[src/rtl/multicore_mem_arbiter.sv]
// multicore_mem_arbiter: round-robin arbiter of NUM_CORES core memory ports onto one shared memory; optional ARB_PERF_CNT_EN adds per-core wait counters
module multicore_mem_arbiter #(
  parameter int NUM_CORES = 4,
  parameter int ADDR_W    = 32,
  parameter int DATA_W    = 32
) (
  input  logic                            clk,
  input  logic                            rst_n,
  input  logic [NUM_CORES-1:0]            core_req,
  input  logic [NUM_CORES-1:0]            core_we,
  input  logic [NUM_CORES*ADDR_W-1:0]     core_addr,
  input  logic [NUM_CORES*DATA_W-1:0]     core_wdata,
  input  logic [NUM_CORES*DATA_W/8-1:0]   core_be,
  output logic [NUM_CORES-1:0]            core_done,
  output logic [DATA_W-1:0]               core_rdata,
  output logic                            mem_req,
  output logic                            mem_we,
  output logic [ADDR_W-1:0]               mem_addr,
  output logic [DATA_W-1:0]               mem_wdata,
  output logic [DATA_W/8-1:0]             mem_be,
  input  logic                            mem_ack,
  input  logic [DATA_W-1:0]               mem_rdata
`ifdef ARB_PERF_CNT_EN
  ,
  output logic [NUM_CORES*32-1:0]         perf_wait
`endif
);
  localparam int IW = $clog2(NUM_CORES);
  localparam int BW = DATA_W / 8;
  typedef enum logic [1:0] {IDLE, BUSY, DONE} state_t;
  state_t state;
  logic [IW-1:0] winner, last_grant, pick, idx;
  // round-robin pick: descending scan so the nearest requester after last_grant wins
  always_comb begin
    pick = last_grant;
    idx = '0;
    for (int k = NUM_CORES; k >= 1; k--) begin
      idx = IW'((int'(last_grant) + k) % NUM_CORES);
      if (core_req[idx]) pick = idx;
    end
  end
  // transaction FSM: latch the winner onto the memory port, wait for ack, pulse done
  always_ff @(posedge clk or negedge rst_n) begin
    if (!rst_n) begin
      state      <= IDLE;
      winner     <= '0;
      last_grant <= IW'(NUM_CORES - 1);
      mem_req    <= 1'b0;
      mem_we     <= 1'b0;
      mem_addr   <= '0;
      mem_wdata  <= '0;
      mem_be     <= '0;
      core_done  <= '0;
      core_rdata <= '0;
    end else begin
      core_done <= '0;
      case (state)
        IDLE: if (|core_req) begin
          winner    <= pick;
          mem_we    <= core_we[pick];
          mem_addr  <= core_addr[int'(pick)*ADDR_W +: ADDR_W];
          mem_wdata <= core_wdata[int'(pick)*DATA_W +: DATA_W];
          mem_be    <= core_be[int'(pick)*BW +: BW];
          mem_req   <= 1'b1;
          state     <= BUSY;
        end
        BUSY: if (mem_ack) begin
          core_rdata        <= mem_rdata;
          mem_req           <= 1'b0;
          core_done[winner] <= 1'b1;
          last_grant        <= winner;
          state             <= DONE;
        end
        default: state <= IDLE;
      endcase
    end
  end
`ifdef ARB_PERF_CNT_EN
  for (genvar i = 0; i < NUM_CORES; i++) begin : g_perf
    logic served;
    assign served = (state == IDLE) ? (pick == IW'(i)) : (winner == IW'(i));
    // count cycles a core requests while another core owns (or is being granted) the memory
    always_ff @(posedge clk or negedge rst_n) begin
      if (!rst_n) perf_wait[i*32 +: 32] <= '0;
      else if (core_req[i] && !served && !(&perf_wait[i*32 +: 32])) perf_wait[i*32 +: 32] <= perf_wait[i*32 +: 32] + 32'd1;
    end
  end
`endif
endmodule
[config.mk]
export PLATFORM = ihp-sg13g2
export DESIGN_NAME = multicore_mem_arbiter
export DESIGN_NICKNAME = d
export VERILOG_FILES = /design/src/rtl/multicore_mem_arbiter.sv
export SDC_FILE = /design/constraint.sdc
export NUM_CORES = 1
export LEC_CHECK = 0
export ABC_CLOCK_PERIOD_IN_PS = 3150
export BUFFER_PORTS_ARGS = -buffer_cell sg13g2_buf_2
export CAP_MARGIN = 10
export CORE_MARGIN = 25
export CORE_UTILIZATION = 40
export DETAILED_ROUTE_END_ITERATION = 16
export MAX_ROUTING_LAYER = Metal4
export PLACE_DENSITY = 0.67
export RECOVER_POWER = 50
export SETUP_SLACK_MARGIN = 0.2
export SLEW_MARGIN = 40
export SYNTH_ARGS = -nofsm -noshare
export SYNTH_HDL_FRONTEND = slang
export SYNTH_SLANG_ARGS = --single-unit
[constraint.sdc]
create_clock -name clk -period 3.15 [get_ports clk]
set_clock_uncertainty 0.15 [all_clocks]
set_input_delay 0.63 -clock clk [delete_from_list [all_inputs] [get_ports clk]]
set_output_delay 0.63 -clock clk [all_outputs]
set_load 0.1 [all_outputs]
[ihp-sg13g2_excerpts/config.mk]
# From ihp-sg13g2/config.mk (excerpt)
# The design's config.mk overrides what is set with ?=.
export DONT_USE_CELLS += \
sg13g2_lgcp_1 \
sg13g2_sighold \
sg13g2_slgcp_1 \
sg13g2_dfrbp_2
export CORE_MARGIN ?= 17.5
export PLACE_DENSITY ?= 0.65
export MIN_ROUTING_LAYER    ?= Metal2
export MAX_ROUTING_LAYER    ?= Metal5
[ihp-sg13g2_excerpts/tech.lef]
# From ihp-sg13g2/lef/sg13g2_tech.lef (excerpt)
LAYER Metal1
  TYPE ROUTING ;
  DIRECTION HORIZONTAL ;
  PITCH 0.42 ;
  WIDTH 0.16 ;
END Metal1
LAYER Metal2
  TYPE ROUTING ;
  DIRECTION VERTICAL ;
  PITCH 0.48 ;
  WIDTH 0.20 ;
END Metal2
LAYER Metal3
  TYPE ROUTING ;
  DIRECTION HORIZONTAL ;
  PITCH 0.42 ;
  WIDTH 0.20 ;
END Metal3
LAYER Metal4
  TYPE ROUTING ;
  DIRECTION VERTICAL ;
  PITCH 0.48 ;
  WIDTH 0.20 ;
END Metal4
LAYER Metal5
  TYPE ROUTING ;
  DIRECTION HORIZONTAL ;
  PITCH 0.42 ;
  WIDTH 0.20 ;
END Metal5
# From ihp-sg13g2/lef/sg13g2_stdcell.lef (excerpt)
SITE CoreSite
  CLASS CORE ;
  SIZE 0.48 BY 3.78 ;
END CoreSite
[ihp-sg13g2_excerpts/setRC.tcl]
# From ihp-sg13g2/setRC.tcl (excerpt)
# Resistance in kohm and capacitance in pF, per um of wire. Final timing uses extracted values instead.
set_layer_rc -layer Metal2 -resistance 2.53519E-03 -capacitance 1.69121E-04
set_layer_rc -layer Metal3 -resistance 1.54329E-03 -capacitance 1.82832E-04
set_layer_rc -layer Metal4 -resistance 6.31424E-04 -capacitance 1.66454E-04
set_layer_rc -layer Metal5 -resistance 6.84051E-04 -capacitance 8.57431E-05
set_wire_rc -signal -resistance 2.07259E-03 -capacitance 1.73072E-04
set_wire_rc -clock -resistance 2.48603E-03 -capacitance 1.44812E-04
[ihp-sg13g2_excerpts/cells.lib]
/* Excerpt of the cell library that the flow read, with its values unchanged. It holds, for a
   selection of cell families, the type with the most total area after synthesis (run 1). It also
   covers part of the worst setup path after synthesis (run 1). Some of that path's arcs have their
   delay table, with only the index points near the path's slews and loads. Everything else is left
   out. */
/* ihp-sg13g2/lib/sg13g2_stdcell_typ_1p20V_25C.lib */
library (sg13g2_stdcell_typ_1p20V_25C) {
  delay_model : table_lookup;
  capacitive_load_unit (1,pf);
  leakage_power_unit : "1pW";
  time_unit : "1ns";
  voltage_unit : "1V";
  nom_temperature : 25;
  nom_voltage : 1.2;
  operating_conditions (sg13g2_stdcell_typ_1p20V_25C) {
    process : 1;
    temperature : 25;
    voltage : 1.2;
  }
  lu_table_template (TIMING_DELAY_7x7ds1) {
    variable_1 : input_net_transition;
    variable_2 : total_output_net_capacitance;
  }
  cell (sg13g2_and3_1) {
    area : 12.7008;
    pin (X) {
      direction : "output";
      function : "(A*B*C)";
      timing () {
        related_pin : "A";
        timing_sense : positive_unate;
        timing_type : combinational;
        cell_rise (TIMING_DELAY_7x7ds1) {
          index_1 ("0.0186, 0.0966, 0.174");
          index_2 ("0.001, 0.0234");
          values ( \
            "0.0899004, 0.165508", \
            "0.1217, 0.197818", \
            "0.144849, 0.222502" \
          );
        }
      }
    }
    pin (A) {
      direction : "input";
      capacitance : 0.00253572;
    }
    pin (B) {
      direction : "input";
      capacitance : 0.00251441;
    }
    pin (C) {
      direction : "input";
      capacitance : 0.00252248;
    }
  }
  cell (sg13g2_and4_1) {
    area : 14.5152;
    cell_leakage_power : 151.909;
    pin (X) {
      direction : "output";
      function : "(A*B*C*D)";
    }
    pin (A) {
      direction : "input";
      capacitance : 0.00236977;
    }
    pin (B) {
      direction : "input";
      capacitance : 0.00249579;
    }
    pin (C) {
      direction : "input";
      capacitance : 0.00249119;
    }
    pin (D) {
      direction : "input";
      capacitance : 0.00249915;
    }
  }
  cell (sg13g2_buf_1) {
    area : 7.2576;
    cell_leakage_power : 110.317;
    pin (X) {
      direction : "output";
      function : "A";
    }
    pin (A) {
      direction : "input";
      capacitance : 0.00226339;
    }
  }
  cell (sg13g2_buf_2) {
    area : 9.072;
    pin (X) {
      direction : "output";
      function : "A";
      timing () {
        related_pin : "A";
        timing_sense : positive_unate;
        timing_type : combinational;
        cell_rise (TIMING_DELAY_7x7ds1) {
          index_1 ("0.0186, 0.0966");
          index_2 ("0.001, 0.0468");
          values ( \
            "0.0560683, 0.126202", \
            "0.0935084, 0.164723" \
          );
        }
      }
    }
    pin (A) {
      direction : "input";
      capacitance : 0.00261926;
    }
  }
  cell (sg13g2_buf_8) {
    area : 23.5872;
    pin (X) {
      direction : "output";
      function : "A";
      timing () {
        related_pin : "A";
        timing_sense : positive_unate;
        timing_type : combinational;
        cell_rise (TIMING_DELAY_7x7ds1) {
          index_1 ("0.0186, 0.0966");
          index_2 ("0.001, 0.1872, 0.312");
          values ( \
            "0.0558704, 0.128711, 0.172578", \
            "0.0936785, 0.167695, 0.211413" \
          );
        }
      }
    }
    pin (A) {
      direction : "input";
      capacitance : 0.00856578;
    }
  }
  cell (sg13g2_dfrbpq_1) {
    area : 48.9888;
    cell_leakage_power : 510.516;
    pin (Q) {
      direction : "output";
      function : "IQ";
    }
    pin (CLK) {
      direction : "input";
      capacitance : 0.00276968;
    }
    pin (D) {
      direction : "input";
      capacitance : 0.00141962;
    }
    pin (RESET_B) {
      direction : "input";
      capacitance : 0.00508666;
    }
    ff (IQ,IQN) {
      clear : "RESET_B'";
      clocked_on : "CLK";
      next_state : "D";
    }
  }
  cell (sg13g2_nand4_1) {
    area : 10.8864;
    cell_leakage_power : 91.5718;
    pin (Y) {
      direction : "output";
      function : "!(A*B*C*D)";
      timing () {
        related_pin : "D";
        timing_sense : negative_unate;
        timing_type : combinational;
        cell_rise (TIMING_DELAY_7x7ds1) {
          index_1 ("0.0186, 0.0966, 0.174");
          index_2 ("0.001, 0.0234");
          values ( \
            "0.0341768, 0.100116", \
            "0.0675785, 0.143957", \
            "0.0875561, 0.180406" \
          );
        }
        cell_fall (TIMING_DELAY_7x7ds1) {
          index_1 ("0.0186, 0.0966");
          index_2 ("0.001, 0.0234");
          values ( \
            "0.0829563, 0.26089", \
            "0.108794, 0.289985" \
          );
        }
      }
    }
    pin (A) {
      direction : "input";
      capacitance : 0.00287103;
    }
    pin (B) {
      direction : "input";
      capacitance : 0.00301034;
    }
    pin (C) {
      direction : "input";
      capacitance : 0.00302907;
    }
    pin (D) {
      direction : "input";
      capacitance : 0.00299934;
    }
  }
  cell (sg13g2_nor2b_1) {
    area : 9.072;
    pin (Y) {
      direction : "output";
      function : "!(A+!B_N)";
      timing () {
        related_pin : "B_N";
        timing_sense : positive_unate;
        timing_type : combinational;
        cell_fall (TIMING_DELAY_7x7ds1) {
          index_1 ("0.0186, 0.0966");
          index_2 ("0.001, 0.0234, 0.039");
          values ( \
            "0.0589287, 0.112919, 0.147915", \
            "0.0923238, 0.147495, 0.182569" \
          );
        }
      }
    }
    pin (A) {
      direction : "input";
      capacitance : 0.00292348;
    }
    pin (B_N) {
      direction : "input";
      capacitance : 0.00226593;
    }
  }
  cell (sg13g2_o21ai_1) {
    area : 9.072;
    cell_leakage_power : 126.64;
    pin (Y) {
      direction : "output";
      function : "!((A1+A2)*B1)";
      timing () {
        related_pin : "A2";
        timing_sense : negative_unate;
        timing_type : combinational;
        cell_rise (TIMING_DELAY_7x7ds1) {
          index_1 ("0.0186, 0.0966");
          index_2 ("0.001, 0.0234, 0.039");
          values ( \
            "0.0584838, 0.216364, 0.323736", \
            "0.0878974, 0.251992, 0.359716" \
          );
        }
      }
    }
    pin (A1) {
      direction : "input";
      capacitance : 0.00337155;
    }
    pin (A2) {
      direction : "input";
      capacitance : 0.0033406;
    }
    pin (B1) {
      direction : "input";
      capacitance : 0.00320963;
    }
  }
}
-- Yosys cells after proc, flatten, opt, wreduce, memory -nomap -nowiden
Index checks and enable logic that the tools add are counted.
- $add $sub $neg: 4
- $lt $le $gt $ge: 7
- equality and inequality tests: 3
- shifts and indexed selects: 3
- muxes and demuxes: 24
- reduce and logical (&&, ||, !) cells: 8
- operator list (cell ; number):
    variable part select 128 x 8 -> 32 bit ; 2
    < comparator 2 x 3 -> 1 bit (second input constant) ; 6
    variable part select 16 x 5 -> 4 bit ; 1
    2-to-1 mux 2 bit ; 6
    binary-select mux 1 bit (select 2 bit) ; 5
    2-to-1 mux 1 bit ; 8
    2-to-1 mux 4 bit ; 2
    AND reduction 2 bit ; 3
    adder 2 x 1 -> 2 bit (second input constant) ; 2
    adder 2 bit (second input constant) ; 2
    != test 2 bit (second input constant) ; 2
    one-hot mux 2 bit (2 select lines) ; 1
    OR reduction 4 bit ; 1
    AND reduction 3 bit ; 1
    demux 1 bit (select 2 bit) ; 1
    equality test 2 x 1 -> 1 bit (second input constant) ; 1
    >= comparator 2 x 1 -> 1 bit (second input constant) ; 1
    zero test 2 bit ; 1
    one-hot mux 1 bit (2 select lines) ; 1
    nonzero test 2 bit ; 1
    logical AND 1 bit ; 1
- register bits: 112
- input port bits: 315
- output and inout bits: 106
- word-level logic and storage cells: 59

-- Longest topological paths before layout
Gate-level depths: netlist (run 1).
- word-level depth: 9
- depth in mapped cells: 11
- mapped depth without buffers: 5

-- Worst setup path before layout (run 1)
No wires, ideal clock.
- path kind: input port to flip-flop
- from: in core_req[3]
- to: reg mem_addr[0]
- setup time: 0.123 ns
- arrival: 1.471 ns
- required time: 2.877 ns
- slack: 1.406 ns
- stages on the path: 9
- buffers on the path: 4
- cell sequence: nor2b_1 -> buf_1 -> o21ai_1 -> buf_2 -> and3_1 -> buf_8 -> buf_2 -> nand4_1 -> nand4_1
- word-level cells in the longest chain between the ends: 7
- elaborated cells on any way between the ends: 15
- those cells by class: shift: 1; mux: 12; reduce/logical: 2
- RTL lines (element ; RTL line ; source):
    start: declaration ; 9 ; input logic [NUM_CORES-1:0] core_req,
    binary-select mux 1 bit (select 2 bit) ; 39 ; if (core_req[idx]) pick = idx;
    2-to-1 mux 1 bit (implied by the code) ; 39 ;
    2-to-1 mux 2 bit (4 in series) ; 39 ;
    variable part select 128 x 8 -> 32 bit ; 61 ; mem_addr <= core_addr[int'(pick)*ADDR_W +: ADDR_W];
    end signal: assignment ; 61 ;
    end: declaration ; 18 ; output logic [ADDR_W-1:0] mem_addr,
Several ways; a longest one is shown, not always the timed one. The select of a mux whose other input is x is not followed.
A chain may end at the register's enable or synchronous reset.

-- Worst setup path after layout (run 1)
- from: in core_req[3]
- to: reg mem_addr[4]
The elaborated chain is that of the path after synthesis.

-- Cells and area after synthesis (run 1), for the excerpt's cell types
- cells by type (cell type ; number ; area (sq um)):
    dfrbpq_1 ; 112 ; 5486.7
    nand4_1 ; 207 ; 2253.5
    o21ai_1 ; 212 ; 1923.3
    and4_1 ; 69 ; 1001.5
    buf_1 ; 96 ; 696.7
    nor2b_1 ; 72 ; 653.2
    buf_2 ; 39 ; 353.8
    buf_8 ; 10 ; 235.9
    and3_1 ; 2 ; 25.4
    other types (15) ; 350 ; 3637.9
    all cells ; 1169 ; 16267.9

-- Slew, load and delay along the worst setup path after synthesis (run 1)
No wires, ideal clock.
- path kind: input port to flip-flop
- arrival at the input port: 0.6300 ns
- arcs (cell type ; pins ; edge in and out ; input slew (ns) ; load (pF) ; cell delay (ns)):
    nor2b_1 ; B_N -> Y ; fall -> fall ; 0.0000 ; 0.0022 ; 0.0539
    buf_1 ; A -> X ; fall -> fall ; 0.0210 ; 0.0166 ; 0.0921
    o21ai_1 ; A2 -> Y ; fall -> rise ; 0.0598 ; 0.0027 ; 0.0860
    buf_2 ; A -> X ; rise -> rise ; 0.0691 ; 0.0208 ; 0.1109
    and3_1 ; A -> X ; rise -> rise ; 0.0549 ; 0.0087 ; 0.1308
    buf_8 ; A -> X ; rise -> rise ; 0.0543 ; 0.0210 ; 0.0810
    buf_2 ; A -> X ; rise -> rise ; 0.0256 ; 0.0316 ; 0.1064
    nand4_1 ; D -> Y ; rise -> fall ; 0.0747 ; 0.0029 ; 0.1166
    nand4_1 ; D -> Y ; fall -> rise ; 0.0833 ; 0.0014 ; 0.0632
- arrival: 1.4710 ns
- required time: 2.8769 ns
- slack: 1.4059 ns

==> impl_metrics.yaml, run 1 <==
cells_and_area:
  layout-drive-gt1-share_pct: 23.4
  syn_to_final_growth_pct: 29.4
  finalNetCount: 2003
  stdcell_count: 1686
  diodes: 0
cts:
  cts.sinks: 112
  tritoncts: "built"
  cts_buffer_depth: 2
  cts_hold_buf: 0
  h-tree-depth: 4
  clock_tree.root_cell: "buf_8"
  postCtsSetupRepairBufs: 0
  path_clk_slew_ns: 0.03
  cts-resized-gates: 0
  cts_made_buffers: 17
  clkLatencyLatePin_ns: 0.31
power_and_ir_drop:
  power_density_nw_per_um2: 486
  total_leakage_power_nw: 1270
  p_sw_mw: 4.96
  intPower_mw: 5.26
  seqPwrFrac_pct: 30.5
  pwr-share-clk_pct: 11.8
  p_comb_share_pct: 57.6
  switching_share_pct: 48.5
  ir_drop_v: 0.0134
global_route:
  grt_max_degree: 17
  grt_pass1_vias: 11173
  antenna_found_initial: 0
  track_usage_pct: 16.4
  grt_overflow_total: 0
  grt_pass1_wl_um: 85000
route:
  wl_metal3_um: 26300
  vias: 11132
  wl_metal4_um: 2430
  drcViolationCount: 0
  ant_nets: 0
  wl_per_cell_um: 35.3
  first_iter_violations: 708
  drt-pass1-iter-count: 5
  vias_per_cell: 6.60
  routed_wl_um: 59500
  metal2Wirelength_um: 30800
min_path:
  hp-class: "reg2reg"
timing:
  min_period_ns: 2.26
  slew_violations: 0
  worst_slew_pin_slew_ns: 0.529
  max_freq_mhz: 442
  relSlewSlack_pct: 78.9
  fin_setup_tns_ns: 0
  setup-violations-final: 0
  drv_fanout: 1
  hold_viol: 0
  post-route-period-util_pct: 71.8
  grt_setup_unrepaired: "no"
  holdWs_ns: 0.121
worst_setup_path:
  worst_ep_arrival_time_ns: 2.30
  crit_path_end_kind: "flop"
  required_ns: 3.18
  crit_type: "in2reg"
  critPathMaxFanout: 8
  critical_path.startpoint_type: "input port"
synth:
  synth_warnings: 1
  syn-num-nets: 1484
  synth_comb_area_leader: "simple AND/OR/NAND/NOR gates"
  synth_cells: 1169
  yosysTopAreaCellShare_pct: 33.7
  ys_seq_area_share_pct: 33.7
  ys_ff_latch: 112
  synth_compound_area_share_pct: 12.0
  avgSynthCellArea_sq_um: 13.9
  ys_top_cells_by_area: "dfrbpq_1, nand4_1, o21ai_1, and4_1, nand3b_1"
  synth_mux_area_share_pct: 3.68
  synth_top_area_cell: "dfrbpq_1"
  syn_area_sq_um: 16300
  synthSimpleGateAreaFrac_pct: 41.6
  yosys.cell_types.count: 24
  synth_xor_area_share_pct: 0
die:
  core_sq_um: 39500
  chipWidth_um: 252
  start_util_pct: 41.2
  die_height_um: 252
  die_area_sq_um: 63300
  well_tap_count: 0
  row_count: 52
  ios: 421
place:
  place_congestion: 0.723
  dpl.hpwl_um: 50300
  dpl.cell_count: 1669
  port_buffers: 420
status:
  status: "finished, violations left"
  violations: "fanout limit"
flow_run:
  cap_viol_max_count: 0
==> state kept, by name, indices dropped and copies added (netlist names) <==
register,cells
core_done,4
core_rdata,32
last_grant,2
mem_addr,32
mem_be,4
mem_req,1
mem_wdata,32
mem_we,1
state,2
winner,2
==> layer usage <==
layer	up-vias	track usage, %	share of wire (%)
Metal1	5473	-	-
Metal2	5264	29.9	52
Metal3	395	18.6	44
Metal4	0	0.261	4.1
Metal5	-	-	0
==> final timing paths <==
path,endpoint,cells after the start,startpoint,slack (ns)
max reg2reg,mem_wdata[23]$_DFFE_PN0P_,9,last_grant[0]$_DFFE_PN1P_,1.03
min in group asynchronous,mem_addr[3]$_DFFE_PN0P_,1,rst_n,0.49
max,mem_addr[4]$_DFFE_PN0P_,8,core_req[3],0.89
min,core_done[0]$_DFF_PN0_,1,winner[1]$_DFFE_PN0P_,0.12
min reg2reg,core_done[0]$_DFF_PN0_,1,winner[1]$_DFFE_PN0P_,0.12
max in group asynchronous,mem_wdata[4]$_DFFE_PN0P_,4,rst_n,1.47
==> placed cells by master, fill, tap and decap left out, types with 16 or more instances in the layout <==
master	instances
nand4_1	207
nand2_1	74
buf_2	375
mux2_1	33
and2_1	72
dfrbpq_1	112
o21ai_1	212
nand3_1	70
and4_1	69
nor2b_1	72
buf_16	16
nand3b_1	69
buf_1	278
==> critical path, cell delays in order <==
cell and delay [ns]:
buf_2 0.07, and2_1 0.18, o21ai_1 0.35, and3_1 0.34
buf_1 0.26, buf_1 0.21, nand4_1 0.17, nand4_1 0.08
==> stage by stage <==
stage	util (%)	instance area (sq um)	power (mW)	setup slack, ns
floorplan	-	16300	7.65	1.41
global placement	51.6	20400	9.00	0.686
detailed placement	51.6	20400	9.07	0.625
CTS	53.5	21100	10.3	0.920
global route	53.2	21000	10.7	0.802
finish	53.2	21000	10.2	0.887
==> cell usage after synthesis <==
cell type  instances
dfrbpq_1         112
nand3b_1          69
o21ai_1          212
nor3_1             4
nor4_1             1
and2_1            72
nand2b_1           2
mux2_1            33
and4_1            69
buf_1             96
inv_1              4
nand2_1           74
nand4_1          207
nor2b_1           72
a21o_1             1
or2_1              2
buf_8             10
or3_1              1
buf_2             39
a21oi_1            2
nand3_1           70
nor2_1             4
buf_4             11
and3_1             2
==> area by class of cell <==
class	count	area (sq um)
sequential	112	5490
timing repair buffer	656	5470
multi-input combinational	897	9310
clock buffer	17	749
fill	2381	18500
inverter	4	21.8
==> power by group through the flow <==
stage | combinational (mW) | sequential (mW) | clock [mW]
floorplan | 2.43 | 5.22 | 0
global placement | 5.88 | 3.12 | 0
detailed placement | 5.94 | 3.14 | 0
CTS | 5.94 | 3.13 | 1.23
global route | 6.28 | 3.17 | 1.28
finish | 5.89 | 3.12 | 1.21
==> cell families (layout without fill, tap and decap cells) <==
logic type | count (synthesis) | in the layout
buffers and inverters | 160 | 677
muxes | 33 | 33
DFF | 112 | 112
AOI/OAI and AO/OA | 215 | 215
and+or+nand+nor | 649 | 649
No activity file was read; power rests on OpenSTA's default activity.
==> run 2: changes to the inputs <==
Settings changed: ABC_CLOCK_PERIOD_IN_PS 3150 to 2050, PLACE_DENSITY 0.67 to 0.7.
Clock period 3.15 ns to 2.05 ns, I/O delays scaled along.
==> run 2 against run 1 <==
Against the previous run:
- the run still ends with fanout limit unresolved
- via count is 1.7% higher
- clock power is 54% higher
- final cell count is 2.0% higher
- routed wire length is 2.0% higher
- non-clock buffer count is 34 higher
==> impl_metrics.yaml, run 2 (synthesis results as in run 1) <==
global_route:
  antenna_found_initial: 0
  grt_pass1_wl_um: 85800
  grt_pass1_vias: 11226
  track_usage_pct: 16.7
  grt_overflow_total: 0
  grt_max_degree: 17
timing:
  setup-violations-final: 0
  holdWs_ns: 0.129
  slew_violations: 0
  finalWorstSetupSlack_ns: 0.268
  hold_viol: 0
  drv_fanout: 1
  max_freq_mhz: 561
  worst_slew_pin_slew_ns: 0.462
  grt_setup_unrepaired: "yes"
  fin_setup_tns_ns: 0
  min_period_ns: 1.78
  relSlewSlack_pct: 81.6
  post-route-period-util_pct: 86.9
place:
  dpl.hpwl_um: 51600
  dp_slack_ns: 0.0715
  place_congestion: 0.762
  port_buffers: 420
worst_setup_path:
  critical_path.startpoint_type: "flop"
  r2r_cells: 8
  crit_slowest_cell: "dfrbpq_1"
  worstPathBufferInverterCount: 4
  slowest_delay_ns: 0.28
  worst_ep_arrival_time_ns: 1.79
  crit_type: "reg2reg"
  path_depth: 8
  ff2ff_setup_slack_ns: 0.27
  crit_family: "buffers and inverters"
  cp_common_cell: "buf_1"
  crit_path_end_kind: "flop"
  required_ns: 2.06
  critPathMaxFanout: 8
  path_cells: "buf_1, buf_2, buf_1, buf_1, nand3b_1, nand3_1, o21ai_1, nand4_1"
min_path:
  hp-class: "reg2reg"
  holdPathStages: 1
cells_and_area:
  top_regs: "core_rdata x32, mem_addr x32, mem_wdata x32"
  diodes: 0
  final_cell_mix: "buf_2, buf_1, o21ai_1"
  syn_to_final_growth_pct: 31.6
  finalNetCount: 2037
  layout-drive-gt1-share_pct: 24.9
  layout_commonest_cell: "buf_2"
  post-route-util_pct: 54.1
power_and_ir_drop:
  ir_drop_v: 0.0326
  power_density_nw_per_um2: 746
  pwr-share-clk_pct: 11.6
  total_power_mw: 16.0
  total_leakage_power_nw: 1240
  p_comb_share_pct: 58.2
  switching_share_pct: 48.3
  seqPwrFrac_pct: 30.1
  intPower_mw: 8.25
  p_sw_mw: 7.72
die:
  core_sq_um: 39500
  die_height_um: 252
  ios: 421
  row_count: 52
  die_area_sq_um: 63300
  start_util_pct: 41.2
  well_tap_count: 0
  chipWidth_um: 252
flow_run:
  cap_viol_max_count: 0
cts:
  cts_buffer_depth: 2
  cts.sinks: 112
  tritoncts: "built"
  cts_hold_buf: 0
  clkLatencyLatePin_ns: 0.30
  path_clk_slew_ns: 0.03
  h-tree-depth: 4
  clock_tree.root_cell: "buf_8"
  cts_made_buffers: 17
route:
  vias_per_cell: 6.58
  routed_wl_um: 60700
  drt-pass1-iter-count: 5
  ant_nets: 0
  drcViolationCount: 0
  first_iter_violations: 777
  wl_per_cell_um: 35.3
  vias: 11319
status:
  violations: "fanout limit"
  status: "finished, violations left"
[run 2: changes by cell type in the layout (fill, tap and decap cells not counted)]
cell    before  now
nor2_2       0    1
buf_1      278  280
buf_8        2    5
buf_4        2    4
nor2_1       4    3
buf_2      375  402
[run 2: worst paths after layout]
check | start | to
worst max-delay path | last_grant[0]$_DFFE_PN1P_ | mem_wdata[5]$_DFFE_PN0P_
worst min-delay path | winner[1]$_DFFE_PN0P_ | core_done[1]$_DFF_PN0_
worst max register to register | last_grant[0]$_DFFE_PN1P_ | mem_wdata[5]$_DFFE_PN0P_
worst min register to register | winner[1]$_DFFE_PN0P_ | core_done[1]$_DFF_PN0_
max in group asynchronous | rst_n | mem_wdata[5]$_DFFE_PN0P_
min in group asynchronous | rst_n | core_rdata[31]$_DFFE_PN0P_
[run 2: final cells by class]
class | instances | area (sq um)
Clock buffer | 17 | 749
Fill cell | 2396 | 18100
Inverter | 4 | 21.8
Multi-Input combinational cell | 897 | 9320
Sequential cell | 112 | 5490
Timing Repair Buffer | 690 | 5830
[run 2: repair_timing]
action	CTS	global route
setup endpoints to repair	0	30
hold endpoints to repair	0	0
resized for setup	0	6
setup buffers	0	1
[run 2: routing by layer]
layer / wire length, um / up-vias / global-route usage, %
Metal3: 27000 / 379 / 18.8
Metal4: 2470 / 0 / 0.351
Metal2: 31300 / 5398 / 30.4
Metal1: - / 5542 / -
Metal5: 0 / - / -
[run 2: through the flow]
step,cell area [sq um],std cells
floorplan,16300,1169
global placement,20700,1702
detailed placement,20700,1702
CTS,21500,1719
global route,21400,1720
finish,21400,1720
[run 2: power by group through the flow]
stage | sequential, mW | combinational, mW | clock (mW)
6_report | 4.81 | 9.30 | 1.86
5_1_grt | 4.89 | 9.89 | 1.96
4_1_cts | 4.82 | 9.34 | 1.89
3_5_place_dp | 4.84 | 9.33 | 0
3_3_place_gp | 4.83 | 9.17 | 0
2_1_floorplan | 8.02 | 3.73 | 0
[run 2: worst register-to-register path, stage by stage (launching register included)]
cell and delay [ns]:
dfrbpq_1 0.28, buf_1 0.22, buf_2 0.19, buf_1 0.19
buf_1 0.16, nand3b_1 0.10, nand3_1 0.11, o21ai_1 0.12
nand4_1 0.13
==> run 3: changes to the inputs <==
Settings changed: ABC_CLOCK_PERIOD_IN_PS 2050 to 1900, PLACE_DENSITY 0.7 to 0.67.
Clock period 2.05 ns to 1.9 ns, I/O delays scaled along.
==> run 3 against run 2 <==
Against the previous run:
- the run still ends with fanout limit unresolved
- die area unchanged
- worst hold slack lost 0.018 ns
- via count shrank 0.69%
- sequential share of layout area shrank 0.35 points
- power increased by 9.3%
- largest cell class unchanged
==> impl_metrics.yaml, run 3 (synthesis results as in run 1) <==
timing:
  min_period_ns: 1.63
  post-route-period-util_pct: 86.0
  fin_setup_tns_ns: 0
  hold_viol: 0
  relSlewSlack_pct: 81.8
  worst_slew_pin_slew_ns: 0.455
  max_freq_mhz: 612
  setup-violations-final: 0
  slew_violations: 0
  drv_fanout: 1
  grt_setup_unrepaired: "yes"
global_route:
  track_usage_pct: 16.3
  antenna_found_initial: 0
  grt_pass1_vias: 10963
  grt_pass1_wl_um: 84000
  grt_overflow_total: 0
  grt_max_degree: 17
cells_and_area:
  diodes: 0
  layout-drive-gt1-share_pct: 27.8
  stdcell_count: 1732
  top_regs: "core_rdata x32, mem_addr x32, mem_wdata x32"
  layout_commonest_cell: "buf_2"
  final_cell_mix: "buf_2, buf_1, o21ai_1"
  finalNetCount: 2049
  syn_to_final_growth_pct: 33.4
worst_setup_path:
  required_ns: 1.91
  crit_slowest_cell: "dfrbpq_1"
  critical_path.startpoint_type: "flop"
  crit_type: "reg2reg"
  crit_path_end_kind: "flop"
  critPathMaxFanout: 8
  worst_ep_arrival_time_ns: 1.64
  slowest_delay_ns: 0.22
  path_cells: "buf_1, buf_2, buf_2, buf_1, nor2b_1, o21ai_1, nand3_1, o21ai_1, nand4_1"
route:
  wl_per_cell_um: 34.4
  drt-pass1-iter-count: 5
  vias_per_cell: 6.49
  first_iter_violations: 849
  drcViolationCount: 0
  ant_nets: 0
  routed_wl_um: 59500
  vias: 11241
cts:
  h-tree-depth: 4
  clock_tree.root_cell: "buf_8"
  cts_made_buffers: 17
  path_clk_slew_ns: 0.04
  cts_buffer_depth: 2
  tritoncts: "built"
  clkLatencyLatePin_ns: 0.30
  cts.sinks: 112
  cts_hold_buf: 0
place:
  port_buffers: 420
  dpl.hpwl_um: 50200
  place_congestion: 0.737
  dpl.cell_count: 1711
status:
  violations: "fanout limit"
  status: "finished, violations left"
die:
  start_util_pct: 41.2
  row_count: 52
  well_tap_count: 0
  chipWidth_um: 252
  die_area_sq_um: 63300
  die_height_um: 252
  core_sq_um: 39500
  ios: 421
power_and_ir_drop:
  ir_drop_v: 0.0144
  power_density_nw_per_um2: 805
  total_leakage_power_nw: 1230
flow_run:
  cap_viol_max_count: 0
min_path:
  hp-class: "in2reg"
-- run 3: changes by cell type in the layout (fill, tap and decap cells not counted) --
| cell | before | now |
|---|---|---|
| buf_4 | 4 | 11 |
| and2_2 | 0 | 1 |
| buf_2 | 402 | 443 |
| nor2_2 | 1 | 0 |
| and2_1 | 72 | 71 |
| buf_8 | 5 | 10 |
| nor2_1 | 3 | 4 |
| buf_1 | 280 | 239 |
-- run 3: worst max-delay path, delay by kind of cell (launching register included) --
family                 cells  cell delay [ns]
DFF                        1             0.22
and+or+nand+nor            3             0.32
AOI/OAI and AO/OA          2             0.17
buffers and inverters      4             0.64
-- run 3: timing repair --
item / CTS / global route
setup buffers: 0 / 4
endpoints found under the setup margin: 0 / 51
resized for setup: 0 / 11
endpoints found under the hold margin: 0 / 0
-- run 3: metrics by stage --
step	utilization (%)	area, sq um	total power [mW]	hold WS [ns]	setup WS, ns
2_1_floorplan	-	16300	12.7	0.0997	0.406
3_3_place_gp	53.0	21000	15.3	0.133	0.0113
3_5_place_dp	53.0	21000	15.5	0.137	-0.00572
4_1_cts	54.9	21700	17.5	0.0709	0.230
5_1_grt	54.9	21700	18.3	0.0737	0.165
6_report	54.9	21700	17.5	0.112	0.265
-- run 3: routing by layer --
layer	up-vias	track usage (%)	wire, um
Metal1	5566	-	-
Metal2	5237	29.6	30000
Metal3	438	18.5	26300
Metal4	0	0.358	3210
Metal5	-	-	0
-- run 3: worst paths after layout --
path | slack, ns | start | end | depth (start not counted)
max | 0.27 | last_grant[1]$_DFFE_PN1P_ | mem_wdata[20]$_DFFE_PN0P_ | 9
min | 0.11 | mem_rdata[18] | core_rdata[18]$_DFFE_PN0P_ | 2
max reg2reg | 0.27 | last_grant[1]$_DFFE_PN1P_ | mem_wdata[20]$_DFFE_PN0P_ | 9
min reg2reg | 0.13 | winner[1]$_DFFE_PN0P_ | core_done[0]$_DFF_PN0_ | 1
max in group asynchronous | 0.73 | rst_n | mem_wdata[1]$_DFFE_PN0P_ | 3
min in group asynchronous | 0.37 | rst_n | core_rdata[21]$_DFFE_PN0P_ | 2
-- run 3: cell type report --
class / count / area, sq um
inverter: 4 / 21.8
clock buffer: 17 / 749
multi-input combinational: 897 / 9320
timing repair buffer: 702 / 6130
sequential: 112 / 5490
fill: 2372 / 17800
-- run 3: power by group --
part	switching [mW]	internal [mW]	total, mW
registers	0.376	4.80	5.18
clock network	0.757	1.26	2.02
logic	7.19	3.08	10.3
